$ cat src/rtl/sdram_arbiter.sv
// sdram_arbiter: shares one SDRAM command/address/DQ bus between the init,
// auto-refresh, write and read sequencers. Refresh has priority over
// write/read, and write/read alternate when both are pending. Every hand-over
// passes through at least one NOP arbitration cycle. Each grant is a
// registered one-cycle pulse that falls on the first cycle of the new owner.
module sdram_arbiter #(
    parameter int unsigned ADDR_BITS = 12,
    parameter int unsigned BA_BITS   = 2,
    parameter int unsigned DQ_BITS   = 8
) (
    input  logic                 sdram_clk,
    input  logic                 rst_n,

    input  logic [3:0]           init_cmd,
    input  logic [ADDR_BITS-1:0] init_addr,
    input  logic                 init_done,

    input  logic                 aref_req,
    input  logic [3:0]           aref_cmd,
    input  logic                 aref_done,
    output logic                 aref_en,

    input  logic                 wr_req,
    input  logic [3:0]           wr_cmd,
    input  logic [ADDR_BITS-1:0] wr_addr,
    input  logic [BA_BITS-1:0]   wr_ba,
    input  logic [DQ_BITS-1:0]   wr_data,
    input  logic                 wr_done_all,
    input  logic                 wr_go_aref,
    output logic                 wr_en,

    input  logic                 rd_req,
    input  logic [3:0]           rd_cmd,
    input  logic [ADDR_BITS-1:0] rd_addr,
    input  logic [BA_BITS-1:0]   rd_ba,
    input  logic                 rd_done_all,
    input  logic                 rd_go_aref,
    output logic                 rd_en,

    output logic [3:0]           sdram_cmd,
    output logic [ADDR_BITS-1:0] sdram_addr,
    output logic [BA_BITS-1:0]   sdram_ba,
    output logic [DQ_BITS-1:0]   sdram_dq,
    output logic                 sdram_dq_oe
);

    localparam int unsigned     CMD_BITS = 4;
    localparam logic [CMD_BITS-1:0] CMD_NOP = 4'b0111;

    typedef enum logic [2:0] {
        ST_INIT  = 3'd0,
        ST_ARB   = 3'd1,
        ST_AREF  = 3'd2,
        ST_WRITE = 3'd3,
        ST_READ  = 3'd4
    } state_e;

    // Which of write/read owned the bus most recently; the other wins a tie.
    typedef enum logic {
        RW_READ  = 1'b0,
        RW_WRITE = 1'b1
    } rw_e;

    state_e state_q, state_d;
    rw_e    last_rw_q, last_rw_d;
    logic   aref_en_q, aref_en_d;
    logic   wr_en_q, wr_en_d;
    logic   rd_en_q, rd_en_d;

    // State, tie-break memory and grant pulse registers.
    always_ff @(posedge sdram_clk or negedge rst_n) begin
        if (!rst_n) begin
            state_q   <= ST_INIT;
            last_rw_q <= RW_READ;
            aref_en_q <= 1'b0;
            wr_en_q   <= 1'b0;
            rd_en_q   <= 1'b0;
        end else begin
            state_q   <= state_d;
            last_rw_q <= last_rw_d;
            aref_en_q <= aref_en_d;
            wr_en_q   <= wr_en_d;
            rd_en_q   <= rd_en_d;
        end
    end

    // Next-state: arbitrate in ARB, otherwise wait for the owner to release the bus.
    always_comb begin
        state_d   = state_q;
        last_rw_d = last_rw_q;
        aref_en_d = 1'b0;
        wr_en_d   = 1'b0;
        rd_en_d   = 1'b0;
        case (state_q)
            ST_INIT: begin
                if (init_done) begin
                    state_d = ST_ARB;
                end
            end
            ST_ARB: begin
                if (aref_req) begin
                    state_d   = ST_AREF;
                    aref_en_d = 1'b1;
                end else if (wr_req && rd_req) begin
                    if (last_rw_q == RW_READ) begin
                        state_d = ST_WRITE;
                        wr_en_d = 1'b1;
                    end else begin
                        state_d = ST_READ;
                        rd_en_d = 1'b1;
                    end
                end else if (wr_req) begin
                    state_d = ST_WRITE;
                    wr_en_d = 1'b1;
                end else if (rd_req) begin
                    state_d = ST_READ;
                    rd_en_d = 1'b1;
                end
            end
            ST_AREF: begin
                if (aref_done) begin
                    state_d = ST_ARB;
                end
            end
            ST_WRITE: begin
                last_rw_d = RW_WRITE;
                if (wr_done_all || wr_go_aref) begin
                    state_d = ST_ARB;
                end
            end
            ST_READ: begin
                last_rw_d = RW_READ;
                if (rd_done_all || rd_go_aref) begin
                    state_d = ST_ARB;
                end
            end
            default: begin
                state_d = ST_INIT;
            end
        endcase
    end

    // Pin mux: the current owner's command/address drives the bus, NOP otherwise.
    always_comb begin
        sdram_cmd   = CMD_NOP;
        sdram_addr  = '0;
        sdram_ba    = '0;
        sdram_dq_oe = 1'b0;
        case (state_q)
            ST_INIT: begin
                sdram_cmd  = init_cmd;
                sdram_addr = init_addr;
            end
            ST_AREF: begin
                sdram_cmd = aref_cmd;
            end
            ST_WRITE: begin
                sdram_cmd   = wr_cmd;
                sdram_addr  = wr_addr;
                sdram_ba    = wr_ba;
                sdram_dq_oe = 1'b1;
            end
            ST_READ: begin
                sdram_cmd  = rd_cmd;
                sdram_addr = rd_addr;
                sdram_ba   = rd_ba;
            end
            default: begin
                sdram_cmd = CMD_NOP;
            end
        endcase
    end

    assign sdram_dq = wr_data;
    assign aref_en  = aref_en_q;
    assign wr_en    = wr_en_q;
    assign rd_en    = rd_en_q;

    // At most one grant pulse may be high in any cycle.
    assert property (@(posedge sdram_clk) disable iff (!rst_n)
                     $onehot0({aref_en_q, wr_en_q, rd_en_q}));

endmodule

$ cat config.mk
export PLATFORM = ihp-sg13g2
export DESIGN_NAME = sdram_arbiter
export DESIGN_NICKNAME = d
export VERILOG_FILES = /design/src/rtl/sdram_arbiter.sv
export SDC_FILE = /design/constraint.sdc
export NUM_CORES = 1
export LEC_CHECK = 0
export BUFFER_PORTS_ARGS = -buffer_cell sg13g2_buf_2
export CAP_MARGIN = 5
export CORE_AREA = 20 20 83 86
export DETAILED_ROUTE_END_ITERATION = 10
export DIE_AREA = 0 0 103 106
export PLACE_DENSITY = 0.9
export SLEW_MARGIN = 20
export SYNTH_ARGS = -nofsm -noshare
export SYNTH_HDL_FRONTEND = slang
export SYNTH_SLANG_ARGS = --single-unit
$ cat constraint.sdc
create_clock -name sdram_clk -period 1.61 [get_ports sdram_clk]
set_input_delay 0.483 -clock sdram_clk [delete_from_list [all_inputs] [get_ports sdram_clk]]
set_output_delay 0.483 -clock sdram_clk [all_outputs]
set_load 0.01 [all_outputs]
==> results.md, run 1 <==
- Status: finished clean
- WS Path Type: reg2out
- Mapped cell area: 0.00155 mm^2
- Synth Register Bits: 7
- Pwr Total: between 1 and 1.5 mW
- IO buf count: 88
- Core Region: 0.00377 mm^2
- Mapped Cells: 120
- Setup crit start kind: flop
- Avg WL per Cell: 27.1 um
- Worst vdd ir: 6230 uV
- P_sw: 0.488 mW
- # IOs: about 110
- Post-detailed-route via-to-cell ratio: 5.49
- Nets: about 280
- Worst hold path type: reg2reg
- Routability cong.: 0.613
- Delay-heaviest family, CP: simple AND/OR/NAND/NOR gates
- Tightest Pin Transition: 187 ps
- Final Slew Violations: 0
- Sequential power share: 28.1%
- CP Capture Type: output port
- Max Cap Violations: 0
- Sw Share: 39.5%
- Slew headroom: 92.5%
- Int Pwr: 0.747 mW
- Dpl cells: 204
- Drt first-iter violations: 82
- CP Buf/Inv Count: 3
- CTS Sinks: 7
- PnR worst setup slack: 84.2 ps
- Clock power share: 6.0%
- Final setup vio count: 0
- Layout Skew: ~0.36 ps
- Final Hold Viols: 0
- Share of cells above drive strength 1: 48.1%
- DRT antenna net count: 0
- Largest net degree at the start of global routing: 9
- Pre-CTS setup slack: 103 ps
- First-pass GRT wire length: 8270 um
- Fmax: around 660 MHz
- Root Driver: buf_2
- Yosys warns: 1
- P_leak: around 100 nW
- CTS clk-pin slew, worst paths: 40 ps
- Max-fanout violation count: 0
- CP required: 1130 ps
- Most frequent cells in the layout: buf_2, inv_1, a22oi_1, mux2_1, buf_1
- Post-Syn Nets: 195
- Sequential area share after synthesis: 22.1%
- Non-filler instance count after layout: approximately 210
- DP HPWL: 5080 um
- Syn Area/Cell: 12.9 um^2
- Synth cell types: 28
- Die Y: 106 um
- Full die area: 0.0109 mm^2
- GRT overflow: 0
- Initial antenna violation count: 0
- Arr. time, crit path: 1040 ps
- Slowest cell on crit path: dfrbpq_1
- DRC: 0
- CTS tree: built
- Fin crit share: 94.8%
- Drt pass-1 iters: 4
- Combinational Power Share: 65.9%
- TritonCTS buffer count: 3
- Maximum level of the CTS H-tree: 1
- Die Wd: 103 um
- Total GRT Usage: about 7.2%
- ANT cells: 0
- Maximum buffer depth of the clock tree: 2
- Clk Latency, worst-skew pair: approximately 140 ps
- Area growth from synthesis to layout: 47.3%
- Starting Density: 41.2%
- Setup bufs post-CTS: 0
- Vias in the first global route: 1131
- Row count: 16
- Well tap count: 0
- Max incr delay on CP: 240 ps
- PwrDens: 540 mW/mm^2
- Final Critical Period: 1530 ps
- Worst-path maximum fanout: 6
- # fillers: 230
- Commonest non-fill, non-tap cell in the layout: buf_2
- Vias: 1142
- Post-Route WL: between 5000 and 6000 um
- Worst-path cell chain: nor2b_2 -> and2_2 -> buf_1 -> a22oi_1 -> inv_1 -> buf_2
-- flip-flops by register name (all words and copies together), names as in the netlist --
register,cells
last_rw_q,1
wr_en,1
aref_en,1
state_q,3
rd_en,1
-- cell usage after synthesis --
library cell	number	area (um^2)
and3_1	1	12.7
a21o_1	1	12.7
and2_1	2	18.1
dfrbpq_1	7	343
buf_2	2	18.1
or3_1	1	12.7
o21ai_1	5	45.4
or2_1	5	45.4
nand2b_1	2	18.1
nor2b_1	2	18.1
a21oi_1	5	45.4
buf_8	4	94.3
nor2b_2	2	25.4
a22oi_1	16	174
inv_2	1	7.26
nand3_1	2	18.1
nor3_2	2	32.7
mux2_1	15	272
nand4_1	1	10.9
nor2_1	6	43.5
nor2_2	1	10.9
nand2_1	6	43.5
buf_4	1	14.5
a221oi_1	2	29.0
buf_1	9	65.3
nand2b_2	1	14.5
inv_1	17	92.5
or4_1	1	14.5
-- what timing repair did --
item                                    in CTS  in global routing
endpoints found under the setup margin       0                  6
resized for setup                            0                  1
hold buffers                                 0                  0
-- through the flow --
step	hold WS, ps	utilization [%]	TNS (ps)	area (um^2)
floorplan	294	-	0	1550
global placement	326	59.7	0	2250
detailed placement	329	59.7	0	2250
CTS	341	60.6	0	2290
global route	377	60.6	-0.994	2290
finish	338	60.6	0	2290
-- worst register-to-register path, delay by kind of cell, from the launching register on --
kind            cells  stage delay (ps)
compound gates      1               40
buf+inv             2              360
flops               1              250
simple gates        3              440
-- final cells by class --
cell class	count	area [um^2]	share of cell area (%)
clock buffer	3	27.2	1.19
clock inverter	1	5.44	0.238
inverter	18	99.8	4.36
multi-input combinational	79	920	40.2
sequential	7	343	15.0
timing repair buffer	100	893	39.0
-- per-layer routing --
metal | vias to the layer above | track usage, % | wire length [um]
Metal1 | 583 | - | -
Metal2 | 512 | 22.9 | 3590
Metal3 | 47 | 7.83 | 1800
Metal4 | 0 | 0.276 | 243
Metal5 | - | 0 | 0
-- worst paths after layout --
check                                  startpoint                      to  slack [ps]  depth (start not counted)
max in group asynchronous                   rst_n         wr_en$_DFF_PN0_        1020                          1
max reg2reg                state_q[2]$_DFFE_PN0P_  state_q[0]$_DFFE_PN0P_         400                          6
min in group asynchronous                   rst_n  state_q[1]$_DFFE_PN0P_         570                          1
min                         last_rw_q$_DFFE_PN0P_   last_rw_q$_DFFE_PN0P_         340                          2
min reg2reg                 last_rw_q$_DFFE_PN0P_   last_rw_q$_DFFE_PN0P_         340                          2
max                        state_q[1]$_DFFE_PN0P_           sdram_addr[9]          80                          6
-- cell families (layout without fill, tap and decap cells) --
group           count (synthesis)  after routing  synth area share, %
simple gates                   35             35                 21.9
buf+inv                        34            122                 18.8
compound gates                 29             29                 19.7
mux                            15             15                 17.5
flops                           7              7                 22.1
-- power by group through the flow --
stage | clock, mW | sequential (mW) | combinational [mW]
CTS | 0.0756 | 0.349 | 0.815
global placement | 0 | 0.353 | 0.791
finish | 0.0744 | 0.347 | 0.814
floorplan | 0 | 0.332 | 0.564
global route | 0.0790 | 0.352 | 0.899
detailed placement | 0 | 0.352 | 0.812
(Power assumes the default switching activity.)
==> run 2, diff against run 1 <==
--- a/config.mk
+++ b/config.mk
@@ -7,10 +7,12 @@
 export LEC_CHECK = 0
 export BUFFER_PORTS_ARGS = -buffer_cell sg13g2_buf_2
 export CAP_MARGIN = 5
-export CORE_AREA = 20 20 83 86
+export CELL_PAD_IN_SITES_DETAIL_PLACEMENT = 0
+export CELL_PAD_IN_SITES_GLOBAL_PLACEMENT = 1
+export CORE_MARGIN = 20
+export CORE_UTILIZATION = 27
 export DETAILED_ROUTE_END_ITERATION = 10
-export DIE_AREA = 0 0 103 106
-export PLACE_DENSITY = 0.9
+export PLACE_DENSITY = 0.92
 export SLEW_MARGIN = 20
 export SYNTH_ARGS = -nofsm -noshare
 export SYNTH_HDL_FRONTEND = slang
==> run 2 against run 1 <==
Compared with the run above:
- non-clock buffer count down 1
- setup slack worse by 3.5 ps
- global-route usage is 1.9 points lower
==> results.md, run 2 (synthesized netlist as in run 1, its figures left out) <==
- Status: finished clean (unchanged)
- Setup TNS: 0 ps (unchanged)
- DRC: 0 (unchanged)
- Full die area: 0.0134 mm^2 (was 0.0109 mm^2)
- # IOs: 105 (unchanged)
- Root Driver: buf_4 (was buf_2)
- P_sw: 0.478 mW (was 0.488 mW)
- ANT cells: 0 (unchanged)
- RSZ-0062 raised after global routing: no
- Largest Register: state_q (unchanged)
- R2R depth: 6 (unchanged)
- Delay-heaviest family, CP: compound AO/OA/AOI/OAI gates (was simple AND/OR/NAND/NOR gates)
- DP HPWL: 4740 um (was 5080 um)
- Die Wd: 116 um (was 103 um)
- Die Y: 116 um (was 106 um)
- Core Region: 0.00541 mm^2 (was 0.00377 mm^2)
- Slowest cell on crit path: a221oi_1 (was dfrbpq_1)
- Clock power share: 8.3% (was 6.0%)
- Dpl cells: 203 (was 204)
- Drt first-iter violations: 39 (was 82)
- CP Capture Type: output port (unchanged)
- Initial antenna violation count: 0 (unchanged)
- Vias: 1032 (was 1142)
- Drt pass-1 iters: 4 (unchanged)
- Maximum buffer depth of the clock tree: 2 (unchanged)
- P_leak: 209 nW (was 104 nW)
- Routability cong.: 0.575 (was 0.613)
- DRT antenna net count: 0 (unchanged)
- Final Slew Violations: 0 (unchanged)
- Nets: 283 (was 284)
- Vias in the first global route: 1101 (was 1131)
- WL Metal3: 2170 um (was 1800 um)
- Hold-critical path endpoint: last_rw_q$_DFFE_PN0P_ (unchanged)
- Tightest Pin Transition: 183 ps (was 187 ps)
- Max incr delay on CP: 200 ps (was 240 ps)
- Starting Density: 28.7% (was 41.2%)
- Well tap count: 0 (unchanged)
- Fin crit share: 95.0% (was 94.8%)
- Arr. time, crit path: 1050 ps (was 1040 ps)
- Slew headroom: 92.7% (was 92.5%)
- CP required: 1130 ps (about the same)
- FF-to-FF Start: state_q[2]$_DFFE_PN0P_ (unchanged)
- Most common cell on crit path: buf_2
- Non-filler instance count after layout: 207 (was 208)
- Post-Route WL: 5250 um (was 5640 um)
- Avg WL per Cell: 25.3 um (was 27.1 um)
- Max-fanout violation count: 0 (unchanged)
- Largest net degree at the start of global routing: 9 (unchanged)
- Worst Hold Depth: 2 (unchanged)
- RR Endpoint: state_q[0]$_DFFE_PN0P_ (unchanged)
- TritonCTS buffer count: 3 (unchanged)
- Max Cap Violations: 0 (unchanged)
- First-pass GRT wire length: 7720 um (was 8270 um)
- CP Buf/Inv Count: 2 (was 3)
- Int Pwr: 0.784 mW (was 0.747 mW)
- Worst-path cell chain: buf_2 -> a221oi_1 -> a21oi_1 -> or2_1 -> buf_2 (was nor2b_2 -> and2_2 -> buf_1 -> a22oi_1 -> inv_1 -> buf_2)
- Final Hold Viols: 0 (unchanged)
- Sequential power share: 28.2% (was 28.1%)
- Worst vdd ir: 3740 uV (was 6230 uV)
- Total GRT Usage: 5.23% (was 7.16%)
- IO buf count: 88 (unchanged)
- CTS clk-pin slew, worst paths: 30 ps (was 40 ps)
- Combinational Power Share: 63.5% (was 65.9%)
- Most frequent cells in the layout: buf_2, inv_1, a22oi_1, mux2_1, buf_1 (unchanged)
- Setup crit start kind: input port (was flop)
- CTS tree: built (unchanged)
- Worst-path maximum fanout: 2 (was 6)
- Layout Skew: 0.212 ps (was 0.365 ps)
- Detail Route Metal4 WL: 10 um (was 243 um)
- Clk Latency, worst-skew pair: 160 ps (was 140 ps)
- Setup crit start: wr_cmd[1] (was state_q[1]$_DFFE_PN0P_)
- Share of cells above drive strength 1: 51.2% (was 48.1%)
- Metal2 Wirelength: 3060 um (was 3590 um)
- Largest register FFs: 3 (unchanged)
- Min Hold Slack: 329 ps (was 338 ps)
- WS Path Type: in2out (was reg2out)
- Hold_buf cts: 0 (unchanged)
- CTS Sinks: 7 (unchanged)
- Worst hold path type: reg2reg (unchanged)
- Maximum level of the CTS H-tree: 1 (unchanged)
- Reg2Reg Setup Slack: 450 ps (was 400 ps)
- Hold Path Origin: last_rw_q$_DFFE_PN0P_ (unchanged)
- Area growth from synthesis to layout: 48.2% (was 47.3%)
- Row count: 19 (was 16)
- GRT overflow: 0 (unchanged)
- Setup bufs post-CTS: 0 (unchanged)
- PwrDens: 548 mW/mm^2 (was 540 mW/mm^2)
- Sw Share: 37.9% (was 39.5%)
- Post-detailed-route via-to-cell ratio: 4.99 (was 5.49)
- Fmax: 654 MHz (was 655 MHz)
- Final Critical Period: 1530 ps (about the same)
- Commonest non-fill, non-tap cell in the layout: buf_2 (unchanged)
- Final setup vio count: 0 (unchanged)
## run 2: changes by cell type in the layout (fill, tap and decap cells not counted)
cell and delta:
buf_1 -4, buf_2 +1, buf_4 +2, dfrbpq_1 -3
dfrbpq_2 +3
## run 2: layer usage
layer   global-route usage, %  part of all wire, %  vias up
Metal3                   7.71                   41        6
Metal2                   14.0                   58      442
Metal5                      0                    0        -
Metal1                      -                    -      584
Metal4                 0.0350                 0.19        0
## run 2: metrics by stage
stage | power (mW) | cell area, um^2 | worst slack, ps | utilization, %
2_1_floorplan | 0.896 | 1550 | 272 | -
3_3_place_gp | 1.15 | 2240 | 117 | 41.5
3_5_place_dp | 1.16 | 2240 | 108 | 41.5
4_1_cts | 1.26 | 2290 | 1.10 | 42.4
5_1_grt | 1.37 | 2300 | 20.3 | 42.5
6_report | 1.26 | 2300 | 80.7 | 42.5
## run 2: layout make-up
cell class	instances	area, um^2
clock buffer	3	43.5
inverter	18	99.8
sequential	7	348
clock inverter	1	5.44
timing repair buffer	99	885
multi-input combinational	79	920
fill	349	3110
## run 2: repair_timing
item / 4_1_cts / 5_1_grt
setup endpoints to repair: 0 / 14
resized for setup: 0 / 5
endpoints found under the hold margin: 0 / 0
## run 2: power by group through the flow
stage	Combinational (mW)	Clock, mW	Sequential (mW)
2_1_floorplan	0.564	0	0.332
3_3_place_gp	0.795	0	0.354
3_5_place_dp	0.802	0	0.355
4_1_cts	0.804	0.107	0.353
5_1_grt	0.888	0.113	0.364
6_report	0.801	0.105	0.356
## run 2: worst max path at each step
stage                    end  slack (ps)  cells past startpoint
6_report        sdram_cmd[1]          80                      5
5_1_grt         sdram_cmd[3]          20                      6
4_1_cts        sdram_addr[2]           1                      5
3_5_place_dp    sdram_cmd[1]         110                      5
3_3_place_gp    sdram_cmd[0]         120                      5
2_1_floorplan   sdram_cmd[0]         270                      3
## run 2: worst reg2reg max path, stage by stage, from the launching register on
cell and delay, ps:
dfrbpq_2 240, buf_2 160, buf_1 150, or4_1 130, nand4_1 180, nand2b_1 130, o21ai_1 50
